### src/rtl/uart_fifo_ctrl.sv
`default_nettype none
// ============================================================================
// Module      : uart_fifo_ctrl
// Description : Buffered serial-port controller. Sits between the device
//               controller register bus and the UART receiver/transmitter.
//               Holds an RX FIFO fed by the receiver and a TX FIFO drained
//               autonomously into the transmitter by a small FSM. Exposes a
//               DATA / STATUS / CONTROL register map, sticky rxOverrun and
//               txOverflow flags and a registered interrupt request.
// Ports       : clk25, rst (sync, active-high)
//               enable_i, readEnable_i, addr_i, dataSave_i -> register access
//               dataLoad_o                                 <- read data (comb)
//               int_o                                      <- interrupt request
//               rxdReady_i, rxdData_i                      -> receiver byte
//               txdBusy_i                                  -> transmitter busy
//               txdStart_o, txdData_o                      <- transmitter start
// Options     : UART_FIFO_LOOPBACK_EN builds the CONTROL bit2 loopback path
//               (TX bytes are routed into RX instead of the transmitter).
// Revision    : 1.0 - initial release
// ============================================================================
module uart_fifo_ctrl #(
    parameter int RX_DEPTH_LOG2    = 4,
    parameter int TX_DEPTH_LOG2    = 4,
    parameter int RX_INT_THRESHOLD = 1
) (
    input  logic        clk25,
    input  logic        rst,
    input  logic        enable_i,
    input  logic        readEnable_i,
    input  logic [1:0]  addr_i,
    input  logic [31:0] dataSave_i,
    output logic [31:0] dataLoad_o,
    output logic        int_o,
    input  logic        rxdReady_i,
    input  logic [7:0]  rxdData_i,
    input  logic        txdBusy_i,
    output logic        txdStart_o,
    output logic [7:0]  txdData_o
);

    localparam int RX_DEPTH = 1 << RX_DEPTH_LOG2;
    localparam int TX_DEPTH = 1 << TX_DEPTH_LOG2;
    localparam int RX_CW    = RX_DEPTH_LOG2 + 1;
    localparam int TX_CW    = TX_DEPTH_LOG2 + 1;

    localparam logic [1:0] ADDR_DATA    = 2'd0;
    localparam logic [1:0] ADDR_STATUS  = 2'd1;
    localparam logic [1:0] ADDR_CONTROL = 2'd2;

    localparam logic [1:0] S_IDLE      = 2'd0;
    localparam logic [1:0] S_WAIT_BUSY = 2'd1;
    localparam logic [1:0] S_WAIT_DONE = 2'd2;

    logic [7:0]               rx_mem [RX_DEPTH];
    logic [RX_DEPTH_LOG2-1:0] rx_wr_ptr, rx_rd_ptr;
    logic [RX_CW-1:0]         rx_count;
    logic [7:0]               tx_mem [TX_DEPTH];
    logic [TX_DEPTH_LOG2-1:0] tx_wr_ptr, tx_rd_ptr;
    logic [TX_CW-1:0]         tx_count;

    logic       rx_overrun, tx_overflow;
    logic       rx_int_en, tx_int_en, loopback;
    logic [1:0] state, state_next;

    logic       wr_data, rd_data, wr_status, wr_control;
    logic       rx_empty, rx_full, tx_empty, tx_full;
    logic [7:0] rx_head, tx_head;
    logic       rx_push_req, rx_push, rx_pop;
    logic [7:0] rx_push_data;
    logic       tx_push, tx_pop, tx_launch, tx_loop;
    logic       unused_data_bits;

    assign wr_data    = enable_i & ~readEnable_i & (addr_i == ADDR_DATA);
    assign rd_data    = enable_i &  readEnable_i & (addr_i == ADDR_DATA);
    assign wr_status  = enable_i & ~readEnable_i & (addr_i == ADDR_STATUS);
    assign wr_control = enable_i & ~readEnable_i & (addr_i == ADDR_CONTROL);

    assign rx_empty = (rx_count == '0);
    assign rx_full  = (rx_count == RX_CW'(RX_DEPTH));
    assign tx_empty = (tx_count == '0);
    assign tx_full  = (tx_count == TX_CW'(TX_DEPTH));
    assign rx_head  = rx_mem[rx_rd_ptr];
    assign tx_head  = tx_mem[tx_rd_ptr];

    // Only the low byte of DATA writes and a few STATUS/CONTROL bits matter.
    assign unused_data_bits = ^dataSave_i[31:8];

    // In loopback the drain FSM is the only RX source; receiver pulses are ignored.
    assign rx_pop       = rd_data & ~rx_empty;
    assign rx_push_req  = loopback ? tx_loop : rxdReady_i;
    assign rx_push_data = loopback ? tx_head : rxdData_i;
    // A full FIFO still accepts a push when it pops in the same cycle.
    assign rx_push      = rx_push_req & (~rx_full | rx_pop);

    assign tx_pop  = tx_launch | tx_loop;
    assign tx_push = wr_data & (~tx_full | tx_pop);

    // ---------------- FIFO storage and pointers ----------------
    always_ff @(posedge clk25) begin
        if (rx_push) rx_mem[rx_wr_ptr] <= rx_push_data;
        if (tx_push) tx_mem[tx_wr_ptr] <= dataSave_i[7:0];
    end

    always_ff @(posedge clk25) begin
        if (rst) begin
            rx_wr_ptr <= '0;
            rx_rd_ptr <= '0;
            rx_count  <= '0;
            tx_wr_ptr <= '0;
            tx_rd_ptr <= '0;
            tx_count  <= '0;
        end else begin
            if (rx_push) rx_wr_ptr <= rx_wr_ptr + RX_DEPTH_LOG2'(1);
            if (rx_pop)  rx_rd_ptr <= rx_rd_ptr + RX_DEPTH_LOG2'(1);
            rx_count <= rx_count + RX_CW'(rx_push) - RX_CW'(rx_pop);
            if (tx_push) tx_wr_ptr <= tx_wr_ptr + TX_DEPTH_LOG2'(1);
            if (tx_pop)  tx_rd_ptr <= tx_rd_ptr + TX_DEPTH_LOG2'(1);
            tx_count <= tx_count + TX_CW'(tx_push) - TX_CW'(tx_pop);
        end
    end

    // ---------------- Sticky flags and control bits ----------------
    // A new drop in the same cycle as a clear wins, so no event is lost.
    always_ff @(posedge clk25) begin
        if (rst) begin
            rx_overrun  <= 1'b0;
            tx_overflow <= 1'b0;
            rx_int_en   <= 1'b1;
            tx_int_en   <= 1'b0;
        end else begin
            if (wr_status && dataSave_i[4]) rx_overrun <= 1'b0;
            if (rx_push_req && rx_full && !rx_pop) rx_overrun <= 1'b1;
            if (wr_status && dataSave_i[5]) tx_overflow <= 1'b0;
            if (wr_data && tx_full && !tx_pop) tx_overflow <= 1'b1;
            if (wr_control) begin
                rx_int_en <= dataSave_i[0];
                tx_int_en <= dataSave_i[1];
            end
        end
    end

`ifdef UART_FIFO_LOOPBACK_EN
    always_ff @(posedge clk25) begin
        if (rst)             loopback <= 1'b0;
        else if (wr_control) loopback <= dataSave_i[2];
    end
`else
    assign loopback = 1'b0;
`endif

    // ---------------- TX drain FSM ----------------
    always_ff @(posedge clk25) begin
        if (rst) state <= S_IDLE;
        else     state <= state_next;
    end

    always_comb begin
        state_next = state;
        case (state)
            S_IDLE:      if (!tx_empty && !loopback && !txdBusy_i) state_next = S_WAIT_BUSY;
            S_WAIT_BUSY: if (txdBusy_i)  state_next = S_WAIT_DONE;
            S_WAIT_DONE: if (!txdBusy_i) state_next = S_IDLE;
            default:     state_next = S_IDLE;
        endcase
    end

    // Loopback moves one byte per cycle straight into RX without leaving IDLE.
    always_comb begin
        tx_launch = 1'b0;
        tx_loop   = 1'b0;
        if (state == S_IDLE && !tx_empty) begin
            if (loopback)        tx_loop   = 1'b1;
            else if (!txdBusy_i) tx_launch = 1'b1;
        end
    end

    always_ff @(posedge clk25) begin
        if (rst) begin
            txdStart_o <= 1'b0;
            txdData_o  <= 8'h00;
            int_o      <= 1'b0;
        end else begin
            txdStart_o <= tx_launch;
            if (tx_launch) txdData_o <= tx_head;
            int_o <= (rx_int_en & (rx_count >= RX_CW'(RX_INT_THRESHOLD)))
                   | (tx_int_en & tx_empty & (state == S_IDLE));
        end
    end

    // ---------------- Read data ----------------
    always_comb begin
        dataLoad_o = '0;
        case (addr_i)
            ADDR_DATA: if (!rx_empty) dataLoad_o[7:0] = rx_head;
            ADDR_STATUS: begin
                dataLoad_o[0]     = ~rx_empty;
                dataLoad_o[1]     = ~tx_full;
                dataLoad_o[2]     = rx_full;
                dataLoad_o[3]     = tx_empty;
                dataLoad_o[4]     = rx_overrun;
                dataLoad_o[5]     = tx_overflow;
                dataLoad_o[15:8]  = 8'(rx_count);
                dataLoad_o[23:16] = 8'(tx_count);
            end
            ADDR_CONTROL: begin
                dataLoad_o[0] = rx_int_en;
                dataLoad_o[1] = tx_int_en;
                dataLoad_o[2] = loopback;
            end
            default: dataLoad_o = '0;
        endcase
    end

endmodule
`default_nettype wire
### config.mk
export PLATFORM = ihp-sg13g2
export DESIGN_NAME = uart_fifo_ctrl
export DESIGN_NICKNAME = d
export VERILOG_FILES = /design/src/rtl/uart_fifo_ctrl.sv
export SDC_FILE = /design/constraint.sdc
export NUM_CORES = 1
export LEC_CHECK = 0
export BUFFER_PORTS_ARGS = -buffer_cell sg13g2_buf_2
export CORE_MARGIN = 20
export CORE_UTILIZATION = 30
export DETAILED_ROUTE_END_ITERATION = 12
export HOLD_SLACK_MARGIN = 0.05
export PLACE_DENSITY = 0.52
export SETUP_SLACK_MARGIN = 0.15
export SLEW_MARGIN = 20
export SYNTH_ARGS = -nofsm -noshare
export SYNTH_HDL_FRONTEND = slang
export SYNTH_SLANG_ARGS = --single-unit
### constraint.sdc
create_clock -name clk25 -period 1.6 [get_ports clk25]
set_input_delay 0.32 -clock clk25 [delete_from_list [all_inputs] [get_ports clk25]]
set_output_delay 0.32 -clock clk25 [all_outputs]
set_load 0.05 [all_outputs]
==> results of run 1 <==
[power by group]
group / switching (uW) / internal (uW)
Sequential: 250 / 10900
Combinational: 1040 / 1100
Clock: 2310 / 4460
Total: 3600 / 16500
[stage by stage]
step	instances	cell area [um2]
after floorplan	1373	28700
after global routing	1518	32700
after CTS	1505	32100
after global placement	1448	29500
after detailed placement	1448	29500
final	1518	32700
[how the worst max path moves through the flow]
stage | start | to | slack, ns | cells after the start
after CTS | flop | dataLoad_o[3] | -0.22 | 6
after detailed placement | addr_i[0] | tx_mem[8][2] | -0.08 | 8
after global placement | addr_i[0] | tx_mem[8][2] | -0.08 | 8
after global routing | flop | dataLoad_o[3] | -0.26 | 6
after floorplan | flop | dataLoad_o[4] | 0.15 | 5
final | flop | dataLoad_o[3] | -0.12 | 6
[per-layer routing]
layer	vias up	global-route usage	share of wire	routed length [um]
Metal5	-	0	0	0
Metal4	0	0.0000375	0.0057	282
Metal3	71	0.103	0.48	24200
Metal2	3956	0.128	0.51	25400
Metal1	4723	-	-	-
[state kept, by name, summed over array words and instances, names as in the netlist, 4 cells and up, named ones only]
register and cells:
rx_wr_ptr 4, rx_count 5, txdData_o 8, rx_rd_ptr 4, tx_rd_ptr 4, tx_wr_ptr 4, tx_count 5, tx_mem 128
rx_mem 128
[cells by family after synthesis]
family	count (synthesis)	share of synthesized area
compound gates	63	0.0235
xor+xnor	15	0.00824
mux	337	0.289
simple gates	194	0.0657
other cells	2	0.000549
buf+inv	146	0.0534
flops	302	0.560
[synthesized netlist by cell type (18+ instances only)]
cell type / count / area, um2
a21oi_1: 31 / 281
and2_1: 18 / 163
buf_1: 79 / 573
buf_2: 20 / 181
buf_4: 18 / 261
dfrbpq_1: 302 / 14800
mux2_1: 261 / 4740
mux4_1: 76 / 2900
nand2_1: 41 / 298
nand3_1: 27 / 245
nor2_1: 37 / 269
nor3_1: 18 / 163
[final cells by class]
cell class                      count  share of cell area
Inverter                           16             0.00277
Timing Repair Buffer              225              0.0904
Clock inverter                      1            0.000222
Multi-Input combinational cell    609               0.316
Sequential cell                   302               0.453
Tie cell                          316              0.0701
Clock buffer                       49              0.0679
[what timing repair did]
action	4_1_cts	5_1_grt
pin swaps	12	20
setup buffers	7	13
hold buffers	0	0
gates resized for setup	43	60
endpoints found under the setup margin	78	160
[critical path: cells and delay by family, from the launching register on]
family / cells / cell delay (ns)
buffers and inverters: 3 / 0.28
AOI/OAI and AO/OA: 1 / 0.18
muxes: 2 / 0.45
DFF: 1 / 0.22
==> metrics.yaml, run 1 <==
global_route:
  grt_pass1_wl_um: 73400
  grt_antenna_before_repair: 0
  gr-total-overflow: 0
  grt_pass1_vias: 9619
  grt_max_degree: 9
  grt_usage: 0.0573
setup_path:
  worstPathMaxFanout: 8
  crit_chain: "buf_16, mux4_1, mux4_1, a22oi_1, inv_1, buf_4"
  crit_top_cell: "mux4_1"
  crit_slowest_cell: "mux4_1"
  r2r_end: "rx_mem[3][7]"
  rrSetupSlack_ns: 0.11
  crit_path_start_kind: "flop"
  critPathKind: "flop to primary output"
  rr_worst_depth: 10
  critPathArrivalTime_ns: 1.40
  worstReg2RegStart: "rx_count[2]"
  cp-end-kind: "primary output"
  critPathRequiredTime_ns: 1.28
  critical-path-max-stage-delay_ns: 0.23
detailed_routing:
  via_count: 8750
  drc: 0
  wirelength_um: 49800
  ant_nets: 0
  drt-pass1-iter-count: 4
  drt-initial-drc-count: 263
  wl_per_cell_um: 32.8
  vias_per_cell: 5.76
die:
  die_height_um: 337
  die_w_um: 337
  taps: 0
  dieArea_mm2: 0.113
  boundaryPins: 90
  fp-row-count: 77
  start_util: 0.307
  coreArea_mm2: 0.0862
yosys:
  netlist_instances: 1059
  yosysUniqueCellTypes: 37
  syn_area_per_cell_um2: 25.0
  yosys_warnings: 1
  ys_ff_latch: 302
  ys.flop_type: "dfrbpq_1"
  synth.yosys.seq_area_share: 0.560
  netlist_area_mm2: 0.0264
min_path:
  hp-start: "txdBusy_i"
  min_to: "state[0]"
  hold_path.class: "input pin to flop"
  min_path_cells: 2
sta:
  fmax_mhz: 580
  setup_viol: 7
  min_period_ns: 1.72
  drv_fanout: 0
  hold_viol_final: 0
  maxSlewViolCount: 0
  timing.hold.ws_ns: 0.200
  clock_skew_ns: 0.00869
  setup_slack_ns: -0.125
  timing.final.crit_share: 1.08
  slew_headroom: 0.836
  tns_ns: -0.645
  rsz0062_at_grt: "true"
  worstMarginPinSlew_ns: 0.411
cts:
  cts_tree: "done"
  cts.sinks: 302
  clk_pin_slew_ns: 0.02
  clk_latency_ns: 0.27
  h-tree-depth: 3
  cts_root_buf: "buf_16"
  numCtsBuffers: 47
  clockBufferDepth: 3
place:
  port_buffers: 51
  dp_slack_ns: -0.0794
  gp_congestion: 0.468
  dp_hpwl_um: 35500
layout:
  mostFrequentLayoutCells: "tiehi (302), dfrbpq_1 (296), mux2_1 (261)"
  drive_gt1_frac: 0.147
  register_area_mm2: 0.0148
  nets: 1565
  multi_input_area_mm2: 0.0103
  utilization: 0.380
  fillers: 5152
  mostFrequentLayoutCell: "tiehi"
  areaGrowthSynthToFinish_pct: 23.8
  antenna_cells: 0
run_status:
  violations: "setup timing"
  status: "complete, but fails checks"
pwr:
  vdd_ir_drop_max_uv: 6570
  p_per_area_mw_per_mm2: 614
  p_leak_uw: 3.57
  finalPower_uw: 20100
job:
  cap_violations: 0
Note: power is estimated with default switching activity, not from simulation.
==> run 2, diff against run 1 <==
--- a/config.mk
+++ b/config.mk
@@ -5,13 +5,13 @@
 export SDC_FILE = /design/constraint.sdc
 export NUM_CORES = 1
 export LEC_CHECK = 0
-export BUFFER_PORTS_ARGS = -buffer_cell sg13g2_buf_2
 export CORE_MARGIN = 20
 export CORE_UTILIZATION = 30
 export DETAILED_ROUTE_END_ITERATION = 12
+export DONT_BUFFER_PORTS = 1
 export HOLD_SLACK_MARGIN = 0.05
-export PLACE_DENSITY = 0.52
-export SETUP_SLACK_MARGIN = 0.15
+export PLACE_DENSITY = 0.51
+export SETUP_SLACK_MARGIN = 0.02
 export SLEW_MARGIN = 20
 export SYNTH_ARGS = -nofsm -noshare
 export SYNTH_HDL_FRONTEND = slang
==> metrics.yaml, run 2 (same netlist as run 1, synthesis figures left out) <==
setup_path:
  crit_slowest_cell: "mux4_1"
  critPathRequiredTime_ns: 1.28
  crit_path_start_kind: "flop"
  cp-end-kind: "primary output"
  crit_top_cell: "buf_8"
  rrSetupSlack_ns: 0.15
  rr_worst_depth: 7
  critical-path-max-stage-delay_ns: 0.24
  critPathArrivalTime_ns: 1.45
  r2r_end: "rx_mem[13][7]"
  crit_chain: "buf_2, buf_8, mux4_1, nor3_1, nor4_1, a22oi_1, inv_1, buf_8"
  worstPathMaxFanout: 4
  worstReg2RegStart: "rx_count[2]"
  critPathKind: "flop to primary output"
global_route:
  gr-total-overflow: 0
  grt_usage: 0.0555
  grt_pass1_wl_um: 71300
  grt_antenna_before_repair: 0
  grt_max_degree: 45
  grt_pass1_vias: 9240
layout:
  utilization: 0.366
  fin_cells: 1432
  areaGrowthSynthToFinish_pct: 19.3
  final_cell_area_mm2: 0.0315
  fillers: 5230
  largestRegisters: "rx_mem x128, tx_mem x128, txdData_o x8"
  nets: 1479
  antenna_cells: 0
  mostFrequentLayoutCell: "tiehi"
  drive_gt1_frac: 0.110
  mostFrequentLayoutCells: "tiehi (302), dfrbpq_1 (298), mux2_1 (261)"
sta:
  worstMarginPinSlew_ns: 0.374
  rsz0062_at_grt: "true"
  maxSlewViolCount: 0
  min_period_ns: 1.77
  setup_slack_ns: -0.169
  timing.final.crit_share: 1.11
  hold_viol_final: 0
  fmax_mhz: 565
  slew_headroom: 0.851
  drv_fanout: 0
  setup_viol: 8
  clock_skew_ns: 0.00593
  timing.hold.ws_ns: 0.109
detailed_routing:
  metal3WireLength_um: 23800
  drc: 0
  vias_per_cell: 5.86
  wirelength_metal2_um: 23500
  ant_nets: 0
  drt-pass1-iter-count: 6
  via_count: 8388
  wirelength_um: 47900
  wl_per_cell_um: 33.4
  wl_metal4_um: 553
  drt-initial-drc-count: 285
pwr:
  p_seq_frac: 0.569
  p_switching_uw: 3450
  power.switching_fraction: 0.174
  vdd_ir_drop_max_uv: 4750
  p_leak_uw: 3.62
  p_per_area_mw_per_mm2: 630
  power.internal_uw: 16400
  clkPwrFrac: 0.340
  pwr-share-comb: 0.092
cts:
  h-tree-depth: 3
  clk_pin_slew_ns: 0.03
  numCtsBuffers: 47
  cts.sinks: 302
  ctsHoldBuffers: 0
  clockBufferDepth: 3
  cts_root_buf: "buf_16"
  cts_tree: "done"
  clk_latency_ns: 0.27
die:
  coreArea_mm2: 0.0862
  fp-row-count: 77
  start_util: 0.307
  taps: 0
  boundaryPins: 90
  die_height_um: 337
  die_w_um: 337
  dieArea_mm2: 0.113
place:
  place_area_mm2: 0.0289
  placed_cells: 1372
  gp_congestion: 0.469
  dp_hpwl_um: 34700
  port_buffers: 0
job:
  cap_violations: 0
min_path:
  hp-start: "rst"
  min_to: "txdData_o[2]"
  hold_path.class: "input pin to flop"
  min_path_cells: 1
run_status:
  violations: "setup timing"
  status: "complete, but fails checks"
==> run 2: how the worst max path moves through the flow <==
stage	startpoint	endpoint	slack (ns)	cells after the start
floorplan	flop	dataLoad_o[4]	0.02	7
global placement	addr_i[0]	tx_mem[9][2]	-0.03	7
detailed placement	addr_i[0]	tx_mem[9][3]	-0.06	7
CTS	flop	dataLoad_o[2]	-0.24	6
global route	flop	dataLoad_o[2]	-0.29	6
finish	flop	dataLoad_o[5]	-0.17	8
==> run 2: power by group through the flow <==
| stage | Sequential (uW) | Combinational (uW) | Clock (uW) |
|---|---|---|---|
| 2_1_floorplan | 11200 | 1560 | 0 |
| 3_3_place_gp | 11400 | 1810 | 0 |
| 3_5_place_dp | 11400 | 1820 | 0 |
| 4_1_cts | 11300 | 1830 | 6840 |
| 5_1_grt | 11300 | 2000 | 7130 |
| 6_report | 11300 | 1820 | 6740 |
==> run 2: critical path, delay by kind of cell, from the launching register on <==
family	cells	cell delay (ns)
compound gates	1	0.18
buf+inv	4	0.39
flops	1	0.23
mux	1	0.24
simple gates	2	0.15
==> run 2: area by class of cell <==
class	instances	area (um2)	share of cell area
sequential	302	14800	0.470
multi-input combinational	609	10200	0.325
tie	316	2290	0.0728
clock buffer	49	2220	0.0705
timing repair buffer	139	1850	0.0587
inverter	16	88.9	0.00282
clock inverter	1	7.26	0.000230
==> run 2: metal layers <==
layer	GRT usage	up-vias	share of wire
Metal5	0	-	0
Metal4	0.0000375	0	0.012
Metal1	-	4551	-
Metal2	0.123	3778	0.49
Metal3	0.101	59	0.50
==> run 2: through the flow <==
stage | setup WS [ns] | TNS [ns] | total power [uW]
after floorplan | 0.0210 | 0 | 12800
after global placement | -0.0317 | -0.265 | 13200
after detailed placement | -0.0559 | -0.400 | 13200
after CTS | -0.235 | -1.34 | 20000
after global routing | -0.287 | -1.79 | 20500
final | -0.169 | -0.818 | 19900
==> run 2: what timing repair did <==
item	4_1_cts	5_1_grt
setup endpoints to repair	8	109
pin swaps	6	11
setup buffers	3	8
resized for setup	25	20
==> run 3, diff against run 2 <==
--- a/config.mk
+++ b/config.mk
@@ -5,10 +5,12 @@
 export SDC_FILE = /design/constraint.sdc
 export NUM_CORES = 1
 export LEC_CHECK = 0
+export CORE_ASPECT_RATIO = 0.75
 export CORE_MARGIN = 20
 export CORE_UTILIZATION = 30
 export DETAILED_ROUTE_END_ITERATION = 12
 export DONT_BUFFER_PORTS = 1
+export GPL_ROUTABILITY_DRIVEN = 0
 export HOLD_SLACK_MARGIN = 0.05
 export PLACE_DENSITY = 0.51
 export SETUP_SLACK_MARGIN = 0.02
==> metrics.yaml, run 3 (same netlist as run 1, synthesis figures left out) <==
run_status:
  status: "complete, but fails checks"
  violations: "setup timing"
pwr:
  p_leak_uw: 3.64
  power.internal_uw: 16500
  p_per_area_mw_per_mm2: 628
  p_switching_uw: 3540
  p_seq_frac: 0.563
  pwr-share-comb: 0.099
  vdd_ir_drop_max_uv: 8880
  clkPwrFrac: 0.338
  power.switching_fraction: 0.177
sta:
  worstMarginPinSlew_ns: 0.386
  clock_skew_ns: 0.00660
  drv_fanout: 0
  setup_viol: 6
  rsz0062_at_grt: "true"
  timing.final.crit_share: 1.08
  slew_headroom: 0.846
  fmax_mhz: 578
  hold_viol_final: 0
  min_period_ns: 1.73
  setup_slack_ns: -0.130
  maxSlewViolCount: 0
  tns_ns: -0.723
global_route:
  gr-total-overflow: 0
  grt_pass1_vias: 9564
  grt_usage: 0.0580
  grt_antenna_before_repair: 0
  grt_pass1_wl_um: 74500
  grt_max_degree: 45
detailed_routing:
  drt-initial-drc-count: 277
  drc: 0
  metal3WireLength_um: 25400
  vias_per_cell: 5.85
  drt-pass1-iter-count: 4
  wirelength_metal2_um: 24800
  via_count: 8518
  wl_metal4_um: 462
  ant_nets: 0
  wl_per_cell_um: 34.8
  wirelength_um: 50700
setup_path:
  critPathRequiredTime_ns: 1.28
  worstPathMaxFanout: 5
  cp-end-kind: "primary output"
  critPathArrivalTime_ns: 1.41
  critPathKind: "flop to primary output"
  crit_path_start_kind: "flop"
layout:
  utilization: 0.368
  nets: 1502
  largestRegisters: "rx_mem x128, tx_mem x128, txdData_o x8"
  mostFrequentLayoutCell: "tiehi"
  areaGrowthSynthToFinish_pct: 20.6
  drive_gt1_frac: 0.109
  fillers: 5232
  mostFrequentLayoutCells: "tiehi (302), dfrbpq_1 (297), mux2_1 (261)"
  antenna_cells: 0
  fin_cells: 1455
cts:
  clk_pin_slew_ns: 0.03
  numCtsBuffers: 47
  cts.sinks: 302
  clk_latency_ns: 0.27
  clockBufferDepth: 3
  ctsHoldBuffers: 0
  h-tree-depth: 3
  cts_root_buf: "buf_16"
  cts_tree: "done"
place:
  placed_cells: 1388
  port_buffers: 0
  dp_hpwl_um: 37500
die:
  coreArea_mm2: 0.0867
  die_w_um: 383
  boundaryPins: 90
  taps: 0
  die_height_um: 297
  start_util: 0.305
  dieArea_mm2: 0.114
  fp-row-count: 67
min_path:
  hold_path.class: "input pin to flop"
job:
  cap_violations: 0
run 3: changes by cell type in the layout (fill, tap and decap cells not counted), moves of 3 or more:
cell,before,now
buf_1,52,76
buf_8,30,39
buf_2,34,27
buf_4,19,14
and2_1,15,18
and2_2,3,0
run 3: worst paths after layout:
kind	from	cells past startpoint	to	slack (ns)
worst min register to register	rx_overrun	2	rx_overrun	0.29
worst max register to register	tx_count[3]	7	tx_mem[4][6]	0.15
worst max-delay path	flop	7	dataLoad_o[2]	-0.13
worst min-delay path	rst	1	txdData_o[6]	0.10
run 3: timing repair:
item	CTS	global route
gates resized for setup	19	24
pin swaps	9	11
endpoints found under the setup margin	8	27
setup buffers	6	11
run 3: power by group through the flow:
stage	registers (uW)	clock network (uW)	logic, uW
floorplan	11200	0	1560
global placement	11400	0	1950
detailed placement	11400	0	1950
CTS	11300	6840	1970
global route	11300	7110	2170
finish	11300	6760	1990
run 3: routing by layer:
metal / vias up / GRT usage
Metal5: - / 0
Metal3: 46 / 0.108
Metal2: 3875 / 0.124
Metal1: 4595 / -
Metal4: 2 / 0.00155
run 3: area by class of cell:
type	instances	area, um2	area share
timing repair buffer	162	2190	0.0688
clock inverter	1	7.26	0.000228
multi-input combinational	609	10300	0.322
clock buffer	49	2220	0.0697
inverter	16	88.9	0.00279
sequential	302	14800	0.464
tie	316	2290	0.0719
run 3: metrics by stage:
stage | worst slack (ns) | total power (uW) | cell area, um2 | hold WS (ns)
2_1_floorplan | 0.0210 | 12800 | 28700 | 0.273
3_3_place_gp | -0.0405 | 13300 | 29200 | 0.286
3_5_place_dp | -0.0346 | 13300 | 29200 | 0.294
4_1_cts | -0.229 | 20100 | 31600 | 0.0705
5_1_grt | -0.273 | 20600 | 31900 | 0.0679
6_report | -0.130 | 20000 | 31900 | 0.104
run 3: critical path: stages (launching register included):
cell and delay (ns):
dfrbpq_2 0.20, buf_8 0.09, buf_16 0.08, mux4_1 0.24
mux4_1 0.20, a22oi_1 0.14, inv_1 0.08, buf_8 0.10
